$ cat src/rtl/axi4s_packet_fifo_pkg.sv
// rtl/axi4s_packet_fifo_pkg.sv - ingress state type and stored-word width helper for the AXI4-S packet FIFO
package axi4s_packet_fifo_pkg;

  typedef enum logic [0:0] {
    WRITE_E   = 1'b0,
    DISCARD_E = 1'b1
  } ingress_state_e;

  // Width of one stored beat, packed as {data, strb, keep, last, id, dest, user}.
  function automatic int word_width(
    input int data_w,
    input int strb_w,
    input int keep_w,
    input int id_w,
    input int dest_w,
    input int user_w
  );
    return data_w + strb_w + keep_w + 1 + id_w + dest_w + user_w;
  endfunction

endpackage

$ cat src/rtl/axi4s_packet_fifo_ram.sv
// rtl/axi4s_packet_fifo_ram.sv - simple dual-port beat storage, synchronous write, asynchronous read
module axi4s_packet_fifo_ram #(
  parameter int ADDR_WIDTH_P = 4,
  parameter int WORD_WIDTH_P = 8
) (
  input  logic                    clk,
  input  logic                    wr_en,
  input  logic [ADDR_WIDTH_P-1:0] wr_addr,
  input  logic [WORD_WIDTH_P-1:0] wr_data,
  input  logic [ADDR_WIDTH_P-1:0] rd_addr,
  output logic [WORD_WIDTH_P-1:0] rd_data
);

  logic [WORD_WIDTH_P-1:0] mem_q [2**ADDR_WIDTH_P];

  always_ff @(posedge clk) begin
    if (wr_en) begin
      mem_q[wr_addr] <= wr_data;
    end
  end

  assign rd_data = mem_q[rd_addr];

endmodule

$ cat src/rtl/axi4s_packet_fifo.sv
// rtl/axi4s_packet_fifo.sv - store-and-forward AXI4-S packet FIFO; packets are visible only once committed.
// AXI4S_PACKET_FIFO_DROP_EN: always ready, packets overflowing a full FIFO are dropped instead of backpressured.
module axi4s_packet_fifo
  import axi4s_packet_fifo_pkg::*;
#(
  parameter int AXI_DATA_WIDTH_P  = 32,
  parameter int AXI_STRB_WIDTH_P  = 4,
  parameter int AXI_KEEP_WIDTH_P  = 4,
  parameter int AXI_ID_WIDTH_P    = 4,
  parameter int AXI_DEST_WIDTH_P  = 4,
  parameter int AXI_USER_WIDTH_P  = 4,
  parameter int FIFO_ADDR_WIDTH_P = 4
) (
  input  logic                           clk,
  input  logic                           rst,
  input  logic                           mst_tvalid,
  output logic                           mst_tready,
  input  logic [AXI_DATA_WIDTH_P-1:0]    mst_tdata,
  input  logic [AXI_STRB_WIDTH_P-1:0]    mst_tstrb,
  input  logic [AXI_KEEP_WIDTH_P-1:0]    mst_tkeep,
  input  logic                           mst_tlast,
  input  logic [AXI_ID_WIDTH_P-1:0]      mst_tid,
  input  logic [AXI_DEST_WIDTH_P-1:0]    mst_tdest,
  input  logic [AXI_USER_WIDTH_P-1:0]    mst_tuser,
  output logic                           slv_tvalid,
  input  logic                           slv_tready,
  output logic [AXI_DATA_WIDTH_P-1:0]    slv_tdata,
  output logic [AXI_STRB_WIDTH_P-1:0]    slv_tstrb,
  output logic [AXI_KEEP_WIDTH_P-1:0]    slv_tkeep,
  output logic                           slv_tlast,
  output logic [AXI_ID_WIDTH_P-1:0]      slv_tid,
  output logic [AXI_DEST_WIDTH_P-1:0]    slv_tdest,
  output logic [AXI_USER_WIDTH_P-1:0]    slv_tuser,
  output logic [FIFO_ADDR_WIDTH_P:0]     fifo_fill,
  output logic [FIFO_ADDR_WIDTH_P:0]     nr_of_packets,
  output logic                           pkt_dropped
);

  localparam int DEPTH  = 2**FIFO_ADDR_WIDTH_P;
  localparam int PTR_W  = FIFO_ADDR_WIDTH_P + 1;
  localparam int WORD_W = word_width(AXI_DATA_WIDTH_P, AXI_STRB_WIDTH_P, AXI_KEEP_WIDTH_P,
                                     AXI_ID_WIDTH_P, AXI_DEST_WIDTH_P, AXI_USER_WIDTH_P);

  ingress_state_e   state_q, state_d;
  logic [PTR_W-1:0] wr_ptr_q, wr_ptr_d;
  logic [PTR_W-1:0] cmt_ptr_q, cmt_ptr_d;
  logic [PTR_W-1:0] rd_ptr_q, rd_ptr_d;
  logic [PTR_W-1:0] pkt_cnt_q, pkt_cnt_d;
  logic             pkt_dropped_q, pkt_dropped_d;

  logic [PTR_W-1:0]  fill;
  logic              full;
  logic              drop_beat;
  logic              wr_fire;
  logic              rd_fire;
  logic              mem_we;
  logic              commit;
  logic [WORD_W-1:0] wr_word;
  logic [WORD_W-1:0] rd_word;

  logic [AXI_DATA_WIDTH_P-1:0] rd_tdata;
  logic [AXI_STRB_WIDTH_P-1:0] rd_tstrb;
  logic [AXI_KEEP_WIDTH_P-1:0] rd_tkeep;
  logic                        rd_tlast;
  logic [AXI_ID_WIDTH_P-1:0]   rd_tid;
  logic [AXI_DEST_WIDTH_P-1:0] rd_tdest;
  logic [AXI_USER_WIDTH_P-1:0] rd_tuser;

  assign fill = wr_ptr_q - rd_ptr_q;
  assign full = (fill == PTR_W'(DEPTH));

`ifdef AXI4S_PACKET_FIFO_DROP_EN
  assign mst_tready = !rst;
  assign drop_beat  = full;
`else
  assign mst_tready = !rst && !full;
  assign drop_beat  = 1'b0;
`endif

  assign wr_fire    = mst_tvalid && mst_tready;
  assign slv_tvalid = (pkt_cnt_q != '0);
  assign rd_fire    = slv_tvalid && slv_tready;

  assign wr_word = {mst_tdata, mst_tstrb, mst_tkeep, mst_tlast, mst_tid, mst_tdest, mst_tuser};
  assign {rd_tdata, rd_tstrb, rd_tkeep, rd_tlast, rd_tid, rd_tdest, rd_tuser} = rd_word;

  axi4s_packet_fifo_ram #(
    .ADDR_WIDTH_P (FIFO_ADDR_WIDTH_P),
    .WORD_WIDTH_P (WORD_W)
  ) u_ram (
    .clk     (clk),
    .wr_en   (mem_we),
    .wr_addr (wr_ptr_q[FIFO_ADDR_WIDTH_P-1:0]),
    .wr_data (wr_word),
    .rd_addr (rd_ptr_q[FIFO_ADDR_WIDTH_P-1:0]),
    .rd_data (rd_word)
  );

  always_comb begin
    state_d       = state_q;
    wr_ptr_d      = wr_ptr_q;
    cmt_ptr_d     = cmt_ptr_q;
    rd_ptr_d      = rd_ptr_q;
    pkt_cnt_d     = pkt_cnt_q;
    pkt_dropped_d = 1'b0;
    mem_we        = 1'b0;
    commit        = 1'b0;

    case (state_q)
      WRITE_E: begin
        if (wr_fire) begin
          if (drop_beat) begin
            // Rewind to the last committed packet; earlier packets stay intact.
            wr_ptr_d      = cmt_ptr_q;
            pkt_dropped_d = 1'b1;
            if (!mst_tlast) begin
              state_d = DISCARD_E;
            end
          end else begin
            mem_we   = 1'b1;
            wr_ptr_d = wr_ptr_q + PTR_W'(1);
            if (mst_tlast) begin
              cmt_ptr_d = wr_ptr_q + PTR_W'(1);
              commit    = 1'b1;
            end
          end
        end
      end
      DISCARD_E: begin
        if (wr_fire && mst_tlast) begin
          state_d = WRITE_E;
        end
      end
      default: state_d = WRITE_E;
    endcase

    if (rd_fire) begin
      rd_ptr_d = rd_ptr_q + PTR_W'(1);
    end

    if (commit && !(rd_fire && rd_tlast)) begin
      pkt_cnt_d = pkt_cnt_q + PTR_W'(1);
    end else if (!commit && rd_fire && rd_tlast) begin
      pkt_cnt_d = pkt_cnt_q - PTR_W'(1);
    end
  end

  always_ff @(posedge clk) begin
    if (rst) begin
      state_q       <= WRITE_E;
      wr_ptr_q      <= '0;
      cmt_ptr_q     <= '0;
      rd_ptr_q      <= '0;
      pkt_cnt_q     <= '0;
      pkt_dropped_q <= 1'b0;
    end else begin
      state_q       <= state_d;
      wr_ptr_q      <= wr_ptr_d;
      cmt_ptr_q     <= cmt_ptr_d;
      rd_ptr_q      <= rd_ptr_d;
      pkt_cnt_q     <= pkt_cnt_d;
      pkt_dropped_q <= pkt_dropped_d;
    end
  end

  assign slv_tdata     = slv_tvalid ? rd_tdata : '0;
  assign slv_tstrb     = slv_tvalid ? rd_tstrb : '0;
  assign slv_tkeep     = slv_tvalid ? rd_tkeep : '0;
  assign slv_tlast     = slv_tvalid ? rd_tlast : 1'b0;
  assign slv_tid       = slv_tvalid ? rd_tid   : '0;
  assign slv_tdest     = slv_tvalid ? rd_tdest : '0;
  assign slv_tuser     = slv_tvalid ? rd_tuser : '0;
  assign fifo_fill     = fill;
  assign nr_of_packets = pkt_cnt_q;
  assign pkt_dropped   = pkt_dropped_q;

endmodule
$ cat config.mk
export PLATFORM = asap7
export DESIGN_NAME = axi4s_packet_fifo
export DESIGN_NICKNAME = d
export VERILOG_FILES = /design/src/rtl/axi4s_packet_fifo_pkg.sv /design/src/rtl/axi4s_packet_fifo_ram.sv /design/src/rtl/axi4s_packet_fifo.sv
export SDC_FILE = /design/constraint.sdc
export NUM_CORES = 1
export LEC_CHECK = 0
export BUFFER_PORTS_ARGS = -buffer_cell BUFx2_ASAP7_75t_R
export CAP_MARGIN = 30
export CELL_PAD_IN_SITES_DETAIL_PLACEMENT = 1
export CELL_PAD_IN_SITES_GLOBAL_PLACEMENT = 1
export CORE_MARGIN = 1.5
export CORE_UTILIZATION = 54
export CORNER = BC
export DETAILED_ROUTE_END_ITERATION = 8
export HOLD_SLACK_MARGIN = 8.0
export PLACE_DENSITY_LB_ADDON = 0.1
export SYNTH_ARGS = -nofsm -noshare
export SYNTH_HDL_FRONTEND = slang
export SYNTH_HIERARCHICAL = 1
export SYNTH_MINIMUM_KEEP_SIZE = 0
export SYNTH_SLANG_ARGS = --single-unit
$ cat constraint.sdc
# times in ps, capacitances in fF
create_clock -name clk -period 1135 [get_ports clk]
set_input_delay 113.5 -clock clk [delete_from_list [all_inputs] [get_ports clk]]
set_output_delay 113.5 -clock clk [all_outputs]
set_load 1 [all_outputs]
==> results of run 1 <==
-- worst max-delay path: stages (launching register included) --
cell and delay, ps:
DFFHQNx1 59, INVx6 34, BUFx6f 43, BUFx3 65
BUFx6f 50, OA211x2 60, OA33x2 31, AND2x4 15
AND2x2 14, BUFx2 15
-- metrics by stage --
step | utilization | cell area [um2] | worst slack (ps)
2_1_floorplan | - | 588 | 734
3_3_place_gp | 0.533 | 573 | 518
3_5_place_dp | 0.535 | 576 | 507
4_1_cts | 0.554 | 596 | 456
5_1_grt | 0.555 | 597 | 415
6_report | 0.555 | 597 | 409
-- logic make-up (layout without fill, tap and decap cells) --
| family | count (synthesis) | after routing | share of synthesized area |
|---|---|---|---|
| AO/OA/AOI/OAI | 1407 | 1407 | 0.245 |
| XOR/XNOR | 8 | 8 | 0.00226 |
| adder cells (fa/ha/maj) | 4 | 4 | 0.00114 |
| buffers and inverters | 867 | 695 | 0.0955 |
| flip-flops | 864 | 864 | 0.429 |
| other | 1 | 1 | 0.0000744 |
| AND/OR/NAND/NOR | 1464 | 1464 | 0.227 |
-- power by group through the flow --
stage / Sequential, mW / Combinational (mW) / Clock (mW)
after CTS: 1.53 / 1.12 / 0.913
after detailed placement: 1.57 / 1.11 / 0
after floorplan: 1.56 / 0.969 / 0
final: 1.53 / 1.12 / 0.906
after global placement: 1.57 / 1.11 / 0
after global routing: 1.54 / 1.16 / 0.943
-- registers in the layout, summed over array words and instances (netlist names) --
signal	flops
state_q	1
nr_of_packets	5
u_ram/mem_q	848
rd_ptr_q	5
wr_ptr_q	5
-- routing by layer --
layer / track usage / vias to the layer above / wire length, um
M2: 0.274 / 21200 / 5370
M5: 0.0152 / 2 / 224
M6: 0 / 0 / 0
M1: - / 14800 / -
M4: 0.0182 / 154 / 790
M7: 0 / - / 0
M3: 0.228 / 1298 / 5920
-- final cells by class --
cell class,count,area share
clock buffers,74,0.0330
tie cells,1,0.0000733
flip-flops and latches,864,0.422
inverters,450,0.0335
well taps,303,0.0148
repair buffers,161,0.0257
clock inverters,10,0.00134
multi-input cells,2883,0.469
-- worst min path at each step --
stage	startpoint	slack (ps)	cells after the start	endpoint
after global placement	u_ram/mem_q[1][48]$_DFFE_PP_	45	2	u_ram/mem_q[1][48]$_DFFE_PP_
final	u_ram/mem_q[13][4]$_DFFE_PP_	45	2	u_ram/mem_q[13][4]$_DFFE_PP_
after CTS	u_ram/mem_q[13][3]$_DFFE_PP_	45	2	u_ram/mem_q[13][3]$_DFFE_PP_
after global routing	u_ram/mem_q[13][29]$_DFFE_PP_	46	2	u_ram/mem_q[13][29]$_DFFE_PP_
after floorplan	u_ram/mem_q[13][0]$_DFFE_PP_	44	2	u_ram/mem_q[13][0]$_DFFE_PP_
after detailed placement	u_ram/mem_q[1][26]$_DFFE_PP_	45	2	u_ram/mem_q[1][26]$_DFFE_PP_
-- cell usage in the layout (no fill, tap or decap), types with 3 or more instances in the layout --
master      n
AND5x2      8
AND2x2     62
BUFx4f      7
OA21x2    112
INVx2       7
BUFx6f     16
AO21x1    750
OR3x1       7
OR4x1       5
INVx1     438
OAI21x1     4
BUFx8       5
OR2x2       6
AND4x1      4
INVx3      11
NAND2x1   545
AND2x4     54
NOR2x1    744
BUFx16f    51
DFFHQNx1  864
OA33x2    106
BUFx24      4
XOR2x2      5
AND3x1     12
BUFx12     10
BUFx3      15
BUFx2     127
NAND2x2     3
AND3x4      3
XNOR2x1     3
OA211x2   426
==> metrics.txt, run 1 <==
Clk Latency, worst-skew pair 81 ps; Psw 0.996 mW; power per cell area 5950 nW/um2; Post-Place Cells 4660; area share of the largest cell type after synthesis 0.429; Worst Clk Skew 9.91 ps; syn avg cell area 0.127 um2; CTS tree built; via count 37500; Final period util 0.640; synthesized cell area 588 um2; Clock Tree Buf Depth 3; post-DR wirelength/cell 2.59 um; largest cells by area after synthesis DFFHQNx1 43%, AO21x1 11%, NOR2x1 11%; RSZ-0062 raised after global routing false; drt initial violations 1134; Multi-input gate area 280 um2; Die Y 36.0 um; maximum VDD drop 2330 uV; Worst Setup Start Kind flip-flop; Core Box Area 1080 um2; Worst EP required 1022 ps; #FFs+latches synth 864; initial core utilization 0.546; first-pass GRT wire length 18700 um; vias in the first global route 34600; Min Clock Period, post-route 726 ps; Fin. Hold Viols 0; critical path data arrival time 613 ps; Port Buffers 121; leading area contributor after synthesis DFFHQNx1; Setup violations, final 0; Synth async-reset ratio 0; Switching Share 0.281; vias per cell 7.90; DRT Wirelength 12300 um; Num CTS Buffers 45; worst slew pin tran 317 ps; Synth Flop Type DFFHQNx1; worst-path maximum fanout 114; Synthesis Warnings 33; area grow syn2layout 1.57%; hpwl dp 6650 um; grt total ovfl 0; Clock Pin Slew Worst Setup and Hold Paths 15 ps; Die ar. 1290 um2; CTS Sinks 864; Clock Power Share 0.255; Clock Root Buffer BUFx8; pin count of the biggest net entering global routing 119; Synth cell types 42; Hold Crit Class reg -> reg; H-tree levels 2; reg-to-reg slack, setup 516 ps; ant diodes 0; Mapped Cells 4615; r2r endpoint u_ram/mem_q[15][21]$_DFFE_PP_; PostCTS Resize Cnt 0; Comb pwr share 0.314; Cell Rows 121; FF/Latch Area 252 um2; max-slew violations 0; GPL Wtd Cong 0.534; CP Capture Point slv_tdata[9]; most numerous cell in the Yosys netlist DFFHQNx1; DRC 0; crit end category output port; Max Cap Violations 0; share of layout cells above drive strength 1 0.237; Antenna Nets Post-Route 0; total power 3.55 mW; Leak 397 nW; Max-slew headroom 0.0108; CP Launch Point rd_ptr_q[1]$_SDFFE_PP0P_; Hold WS 45.4 ps; reg2reg path depth 14; Pint 2.55 mW; post-synthesis net count 4674; Die W 36.0 um; status finished, final reports clean; Seq/Total Area, Yosys 0.429; Hold Buf Count CTS 0; Total GRT Usage 0.110; R2R Path Start rd_ptr_q[1]$_SDFFE_PP0P_; Final nets 4465; Layout Cells excl Fill 4746; FMAX 1.38 GHz; sequential cell fraction of total power 0.431; Final TNS setup 0 ps; I/O Pins 123; Worst Path Class, Setup reg -> out; top cells by count, synth 864 x DFFHQNx1, 750 x AO21x1, 744 x NOR2x1; Pre-antenna DRT Iters 4; fillcell total 7346; Setup Fix Bufs, Post-CTS 0
(Power assumes the default switching activity.)
==> run 2: changes to the inputs <==
--- a/config.mk
+++ b/config.mk
@@ -10,7 +10,7 @@
 export CELL_PAD_IN_SITES_DETAIL_PLACEMENT = 1
 export CELL_PAD_IN_SITES_GLOBAL_PLACEMENT = 1
 export CORE_MARGIN = 1.5
-export CORE_UTILIZATION = 54
+export CORE_UTILIZATION = 45
 export CORNER = BC
 export DETAILED_ROUTE_END_ITERATION = 8
 export HOLD_SLACK_MARGIN = 8.0
==> constraint.sdc (replaced) <==
# times in ps, capacitances in fF
create_clock -name clk -period 610 [get_ports clk]
set_input_delay 61 -clock clk [delete_from_list [all_inputs] [get_ports clk]]
set_output_delay 61 -clock clk [all_outputs]
set_load 1 [all_outputs]
==> run 2 against run 1 <==
Effect of this change:
- non-clock buffer count is 98 higher
- via count grew 1.3%
- die area is 18% higher
- sequential share of layout area is 0.63 points lower
- wire length up 5.0%
- sequential cell count is the same
- first-iteration DRC count shrank 7.8%
- total power grew 88%
- hold slack lost 29 ps
- critical path type unchanged
==> metrics.txt, run 2 (synthesized netlist as in run 1, its figures left out) <==
status finished, final reports clean; post-DR wirelength/cell 2.65 um; hpwl dp 7540 um; Clock Pin Slew Worst Setup and Hold Paths 14 ps; Num CTS Buffers 47; Final period util 0.995; reg2reg path depth 13; Largest register FFs 848; area grow syn2layout 3.10%; Total GRT Usage 0.0981; Hold Path Stages 2; Core Box Area 1300 um2; worst slew pin tran 283 ps; pin count of the biggest net entering global routing 135; critical path data arrival time 546 ps; total power 6.66 mW; Clock Tree Buf Depth 3; Die Y 39.1 um; R2R Path Start rd_ptr_q[1]$_SDFFE_PP0P_; Worst Setup Start Kind flip-flop; r2r endpoint u_ram/mem_q[3][35]$_DFFE_PP_; Pre-antenna DRT Iters 4; CTS Sinks 864; Setup violations, final 0; Final nets 4565; I/O Pins 123; register name with the most flops u_ram/mem_q; Crit-path slowest cell OA211x2; maximum VDD drop 4200 uV; most frequent cells in the layout 864 x DFFHQNx1, 750 x AO21x1, 744 x NOR2x1; pre-CTS setup slack 99.3 ps; share of layout cells above drive strength 1 0.254; commonest non-fill, non-tap cell in the layout DFFHQNx1; Worst EP required 549 ps; vias in the first global route 34800; via count 38000; RSZ-0062 raised after global routing false; DRT Wirelength 12900 um; reg-to-reg slack, setup 90 ps; Clock Root Buffer BUFx8; crit end category output port; Max-slew headroom 0.116; Cell Rows 133; Min Clock Period, post-route 607 ps; Fin. Hold Viols 0; Layout Cells excl Fill 4878; Die ar. 1530 um2; worst-path maximum fanout 96; max-slew violations 0; first-pass GRT wire length 19400 um; Post-Place Cells 4736; FMAX 1.65 GHz; grt total ovfl 0; Worst Clk Skew 11.8 ps; CP max stage delay 65 ps; power per cell area 11000 nW/um2; Antenna Nets Post-Route 0; DRC 0; Worst Path Class, Setup reg -> out; Final TNS setup 0 ps; initial core utilization 0.454; ant diodes 0; Clk Latency, worst-skew pair 83 ps; FF/Latch Area 252 um2; vias per cell 7.78; Hold Crit Class in -> reg; Critical Path, Cell by Cell INVx6 > BUFx6f > BUFx12f > OA211x2 > OA33x2 > AND2x4 > AND2x2 > BUFx2; H-tree levels 2; CTS tree built; Min-Delay Endpoint u_ram/mem_q[12][40]$_DFFE_PP_; Worst Slack Setup Final 2.82 ps; fillcell total 8266; GPL Wtd Cong 0.534; Multi-input gate area 280 um2; drt initial violations 1046; Max Cap Violations 0; Die W 39.1 um; Leak 403 nW; Port Buffers 121; hold path startpoint mst_tdata[19]
run 2: cell count changes in the layout (fill, tap and decap cells not counted), moves of 2 or more:
| cell | before | now |
|---|---|---|
| BUFx16f | 51 | 45 |
| BUFx4f | 7 | 11 |
| INVx3 | 11 | 6 |
| BUFx6f | 16 | 28 |
| BUFx2 | 127 | 181 |
| INVx8 | 1 | 3 |
| BUFx3 | 15 | 54 |
run 2: area by class of cell:
type                    instances  share of cell area
multi-input cells            2883               0.462
flip-flops and latches        864               0.416
repair buffers                259              0.0374
clock buffers                  79              0.0331
inverters                     450              0.0330
well taps                     333              0.0160
clock inverters                 9             0.00205
tie cells                       1           0.0000722
run 2: through the flow:
step,instance area (um2),util,hold WS [ps]
after global routing,606,0.468,10.5
after detailed placement,580,0.448,44.8
after CTS,605,0.467,8.09
after global placement,580,0.447,44.7
after floorplan,588,-,44.1
final,606,0.468,16.3
run 2: repair_timing:
action	in CTS	in global routing
resized for setup	0	3
endpoints found under the hold margin	488	0
hold buffers	52	0
setup endpoints to repair	0	4
setup buffers	0	0
run 2: how the worst max path moves through the flow:
stage / slack, ps / cells past startpoint / startpoint / to
finish: 3 / 8 / rd_ptr_q[1]$_SDFFE_PP0P_ / slv_tdata[12]
global route: 30 / 8 / rd_ptr_q[1]$_SDFFE_PP0P_ / slv_tdata[11]
CTS: 63 / 8 / rd_ptr_q[1]$_SDFFE_PP0P_ / slv_tdata[3]
detailed placement: 99 / 13 / rd_ptr_q[1]$_SDFFE_PP0P_ / u_ram/mem_q[3][36]$_DFFE_PP_
global placement: 105 / 13 / rd_ptr_q[1]$_SDFFE_PP0P_ / u_ram/mem_q[7][35]$_DFFE_PP_
floorplan: 209 / 16 / rd_ptr_q[0]$_SDFFE_PP0P_ / u_ram/mem_q[2][12]$_DFFE_PP_
run 2: where the power goes:
group	internal, mW	total, mW	switching (mW)
logic	1.23	2.10	0.866
clock network	0.930	1.72	0.792
registers	2.63	2.85	0.217
total	4.79	6.66	1.87
run 2: routing by layer:
layer  GRT usage  routed length, um
M2         0.255               6080
M3         0.195               5970
M4        0.0124                650
M5        0.0139                223
M6             0                  0
M7             0                  0
run 2: worst max-delay path, delay by kind of cell (launching register included):
family                 cells  cell delay, ps
buffers and inverters      4             118
AO/OA/AOI/OAI              2              95
flip-flops                 1              59
AND/OR/NAND/NOR            2              29
==> run 3: changes to the inputs <==
--- a/config.mk
+++ b/config.mk
@@ -14,7 +14,7 @@
 export CORNER = BC
 export DETAILED_ROUTE_END_ITERATION = 8
 export HOLD_SLACK_MARGIN = 8.0
-export PLACE_DENSITY_LB_ADDON = 0.1
+export PLACE_DENSITY = 0.78
 export SYNTH_ARGS = -nofsm -noshare
 export SYNTH_HDL_FRONTEND = slang
 export SYNTH_HIERARCHICAL = 1
==> run 3 against run 2 <==
Effect of this change:
- the flow now finishes with violations (max-slew violations)
- hold slack improved by 0.19 ps
- highest routed layer unchanged
- sequential power hardly changed
- global-route usage shrank 0.084 points
- critical endpoint is now slv_tkeep[2]
- largest cell class unchanged
==> metrics.txt, run 3 (synthesized netlist as in run 1, its figures left out) <==
status finished with violations; failing checks max-slew violations; DRT Wirelength 12700 um; Clock Root Buffer BUFx8; most frequent cells in the layout 864 x DFFHQNx1, 750 x AO21x1, 744 x NOR2x1; Worst Path Class, Setup reg -> out; initial core utilization 0.454; cell class contributing the biggest share of worst-path delay buffers and inverters; Core Box Area 1300 um2; placed inst area 581 um2; FMAX 1.70 GHz; maximum VDD drop 5180 uV; vias in the first global route 35900; Port Buffers 121; Leak 405 nW; first-pass GRT wire length 19500 um; Clock Tree Buf Depth 3; final instance area 606 um2; critical path data arrival time 527 ps; Max-slew headroom -0.0606; CTS tree built; Hold Buf Count CTS 45; WP buf/inv 4; Final period util 0.964; RSZ-0062 raised after global routing false; CP max stage delay 71 ps; max-slew violations 34; grt total ovfl 0; Final TNS setup 0 ps; Pre-antenna DRT Iters 5; Fin. Hold Viols 0; M2 WL 5370 um; Cell Rows 133; drt initial violations 1021; H-tree levels 2; Antenna Nets Post-Route 0; Die Y 39.1 um; I/O Pins 123; FF/Latch Area 252 um2; commonest non-fill, non-tap cell in the layout DFFHQNx1; Setup Fix Bufs, Post-CTS 0; Total GRT Usage 0.0973; DRC 0; post-DR wirelength/cell 2.62 um; Clk Latency, worst-skew pair 79 ps; most frequent CP cell BUFx6f; Largest register FFs 848; Num CTS Buffers 46; worst-path maximum fanout 108; GPL Wtd Cong 0.537; Final nets 4560; Hold Crit Class in -> reg; Die W 39.1 um; Clock Pin Slew Worst Setup and Hold Paths 14 ps; Min Clock Period, post-route 588 ps; worst slew pin tran 339 ps; PostCTS Resize Cnt 0; reg-to-reg slack, setup 81 ps; M4 routed WL 837 um; share of layout cells above drive strength 1 0.253; Multi-input gate area 280 um2; Crit-path slowest cell OA211x2; power per cell area 11000 nW/um2; Setup violations, final 0; Critical Path, Cell by Cell INVx6 > BUFx6f > BUFx6f > OA211x2 > OA33x2 > AND2x4 > AND2x2 > BUFx2; via count 38100; Worst EP required 549 ps; Worst Clk Skew 8.70 ps; hpwl dp 7490 um; area grow syn2layout 3.23%; Worst Setup Start Kind flip-flop; register name with the most flops u_ram/mem_q; CTS Sinks 864; pin count of the biggest net entering global routing 166; Die ar. 1530 um2; Max Cap Violations 0; crit end category output port; ant diodes 0; Detail Route M3 WL 6340 um; vias per cell 7.82; fillcell total 8121
==> run 3: path summary, 6_finish.rpt <==
check,startpoint,end,cells past startpoint
setup / recovery,rd_ptr_q[1]$_SDFFE_PP0P_,slv_tkeep[2],8
setup reg to reg,rd_ptr_q[1]$_SDFFE_PP0P_,u_ram/mem_q[3][24]$_DFFE_PP_,13
hold reg to reg,u_ram/mem_q[1][44]$_DFFE_PP_,u_ram/mem_q[1][44]$_DFFE_PP_,2
hold / removal,mst_tdata[31],u_ram/mem_q[11][52]$_DFFE_PP_,2
==> run 3: power by group <==
| part | total [mW] | switching (mW) | internal, mW |
|---|---|---|---|
| logic | 2.11 | 0.881 | 1.23 |
| clock network | 1.69 | 0.762 | 0.933 |
| registers | 2.85 | 0.220 | 2.63 |
| total | 6.65 | 1.86 | 4.79 |
==> run 3: layout make-up <==
type | count | share of cell area
inverters | 450 | 0.0330
repair buffers | 255 | 0.0395
well taps | 333 | 0.0160
tie cells | 1 | 0.0000721
clock buffers | 81 | 0.0336
flip-flops and latches | 864 | 0.415
clock inverters | 4 | 0.000601
multi-input cells | 2883 | 0.462
==> run 3: metrics by stage <==
| stage | total power [mW] | std cells | utilization | hold WS (ps) | setup WS [ps] |
|---|---|---|---|---|---|
| 2_1_floorplan | 4.71 | 4615 | - | 44.1 | 209 |
| 3_3_place_gp | 5.01 | 4734 | 0.448 | 45.0 | 99.5 |
| 3_5_place_dp | 5.02 | 4737 | 0.449 | 44.9 | 90.6 |
| 4_1_cts | 6.68 | 4867 | 0.467 | 8.20 | 66.5 |
| 5_1_grt | 6.83 | 4871 | 0.468 | 9.77 | 44.6 |
| 6_report | 6.65 | 4871 | 0.468 | 16.5 | 22.1 |
==> run 3: metal layers <==
metal / up-vias / GRT usage / part of all wire
M1: 15000 / - / -
M2: 21400 / 0.237 / 0.42
M3: 1441 / 0.207 / 0.50
M4: 159 / 0.0140 / 0.066
M5: 0 / 0.0119 / 0.016
M6: 0 / 0 / 0
M7: - / 0 / 0
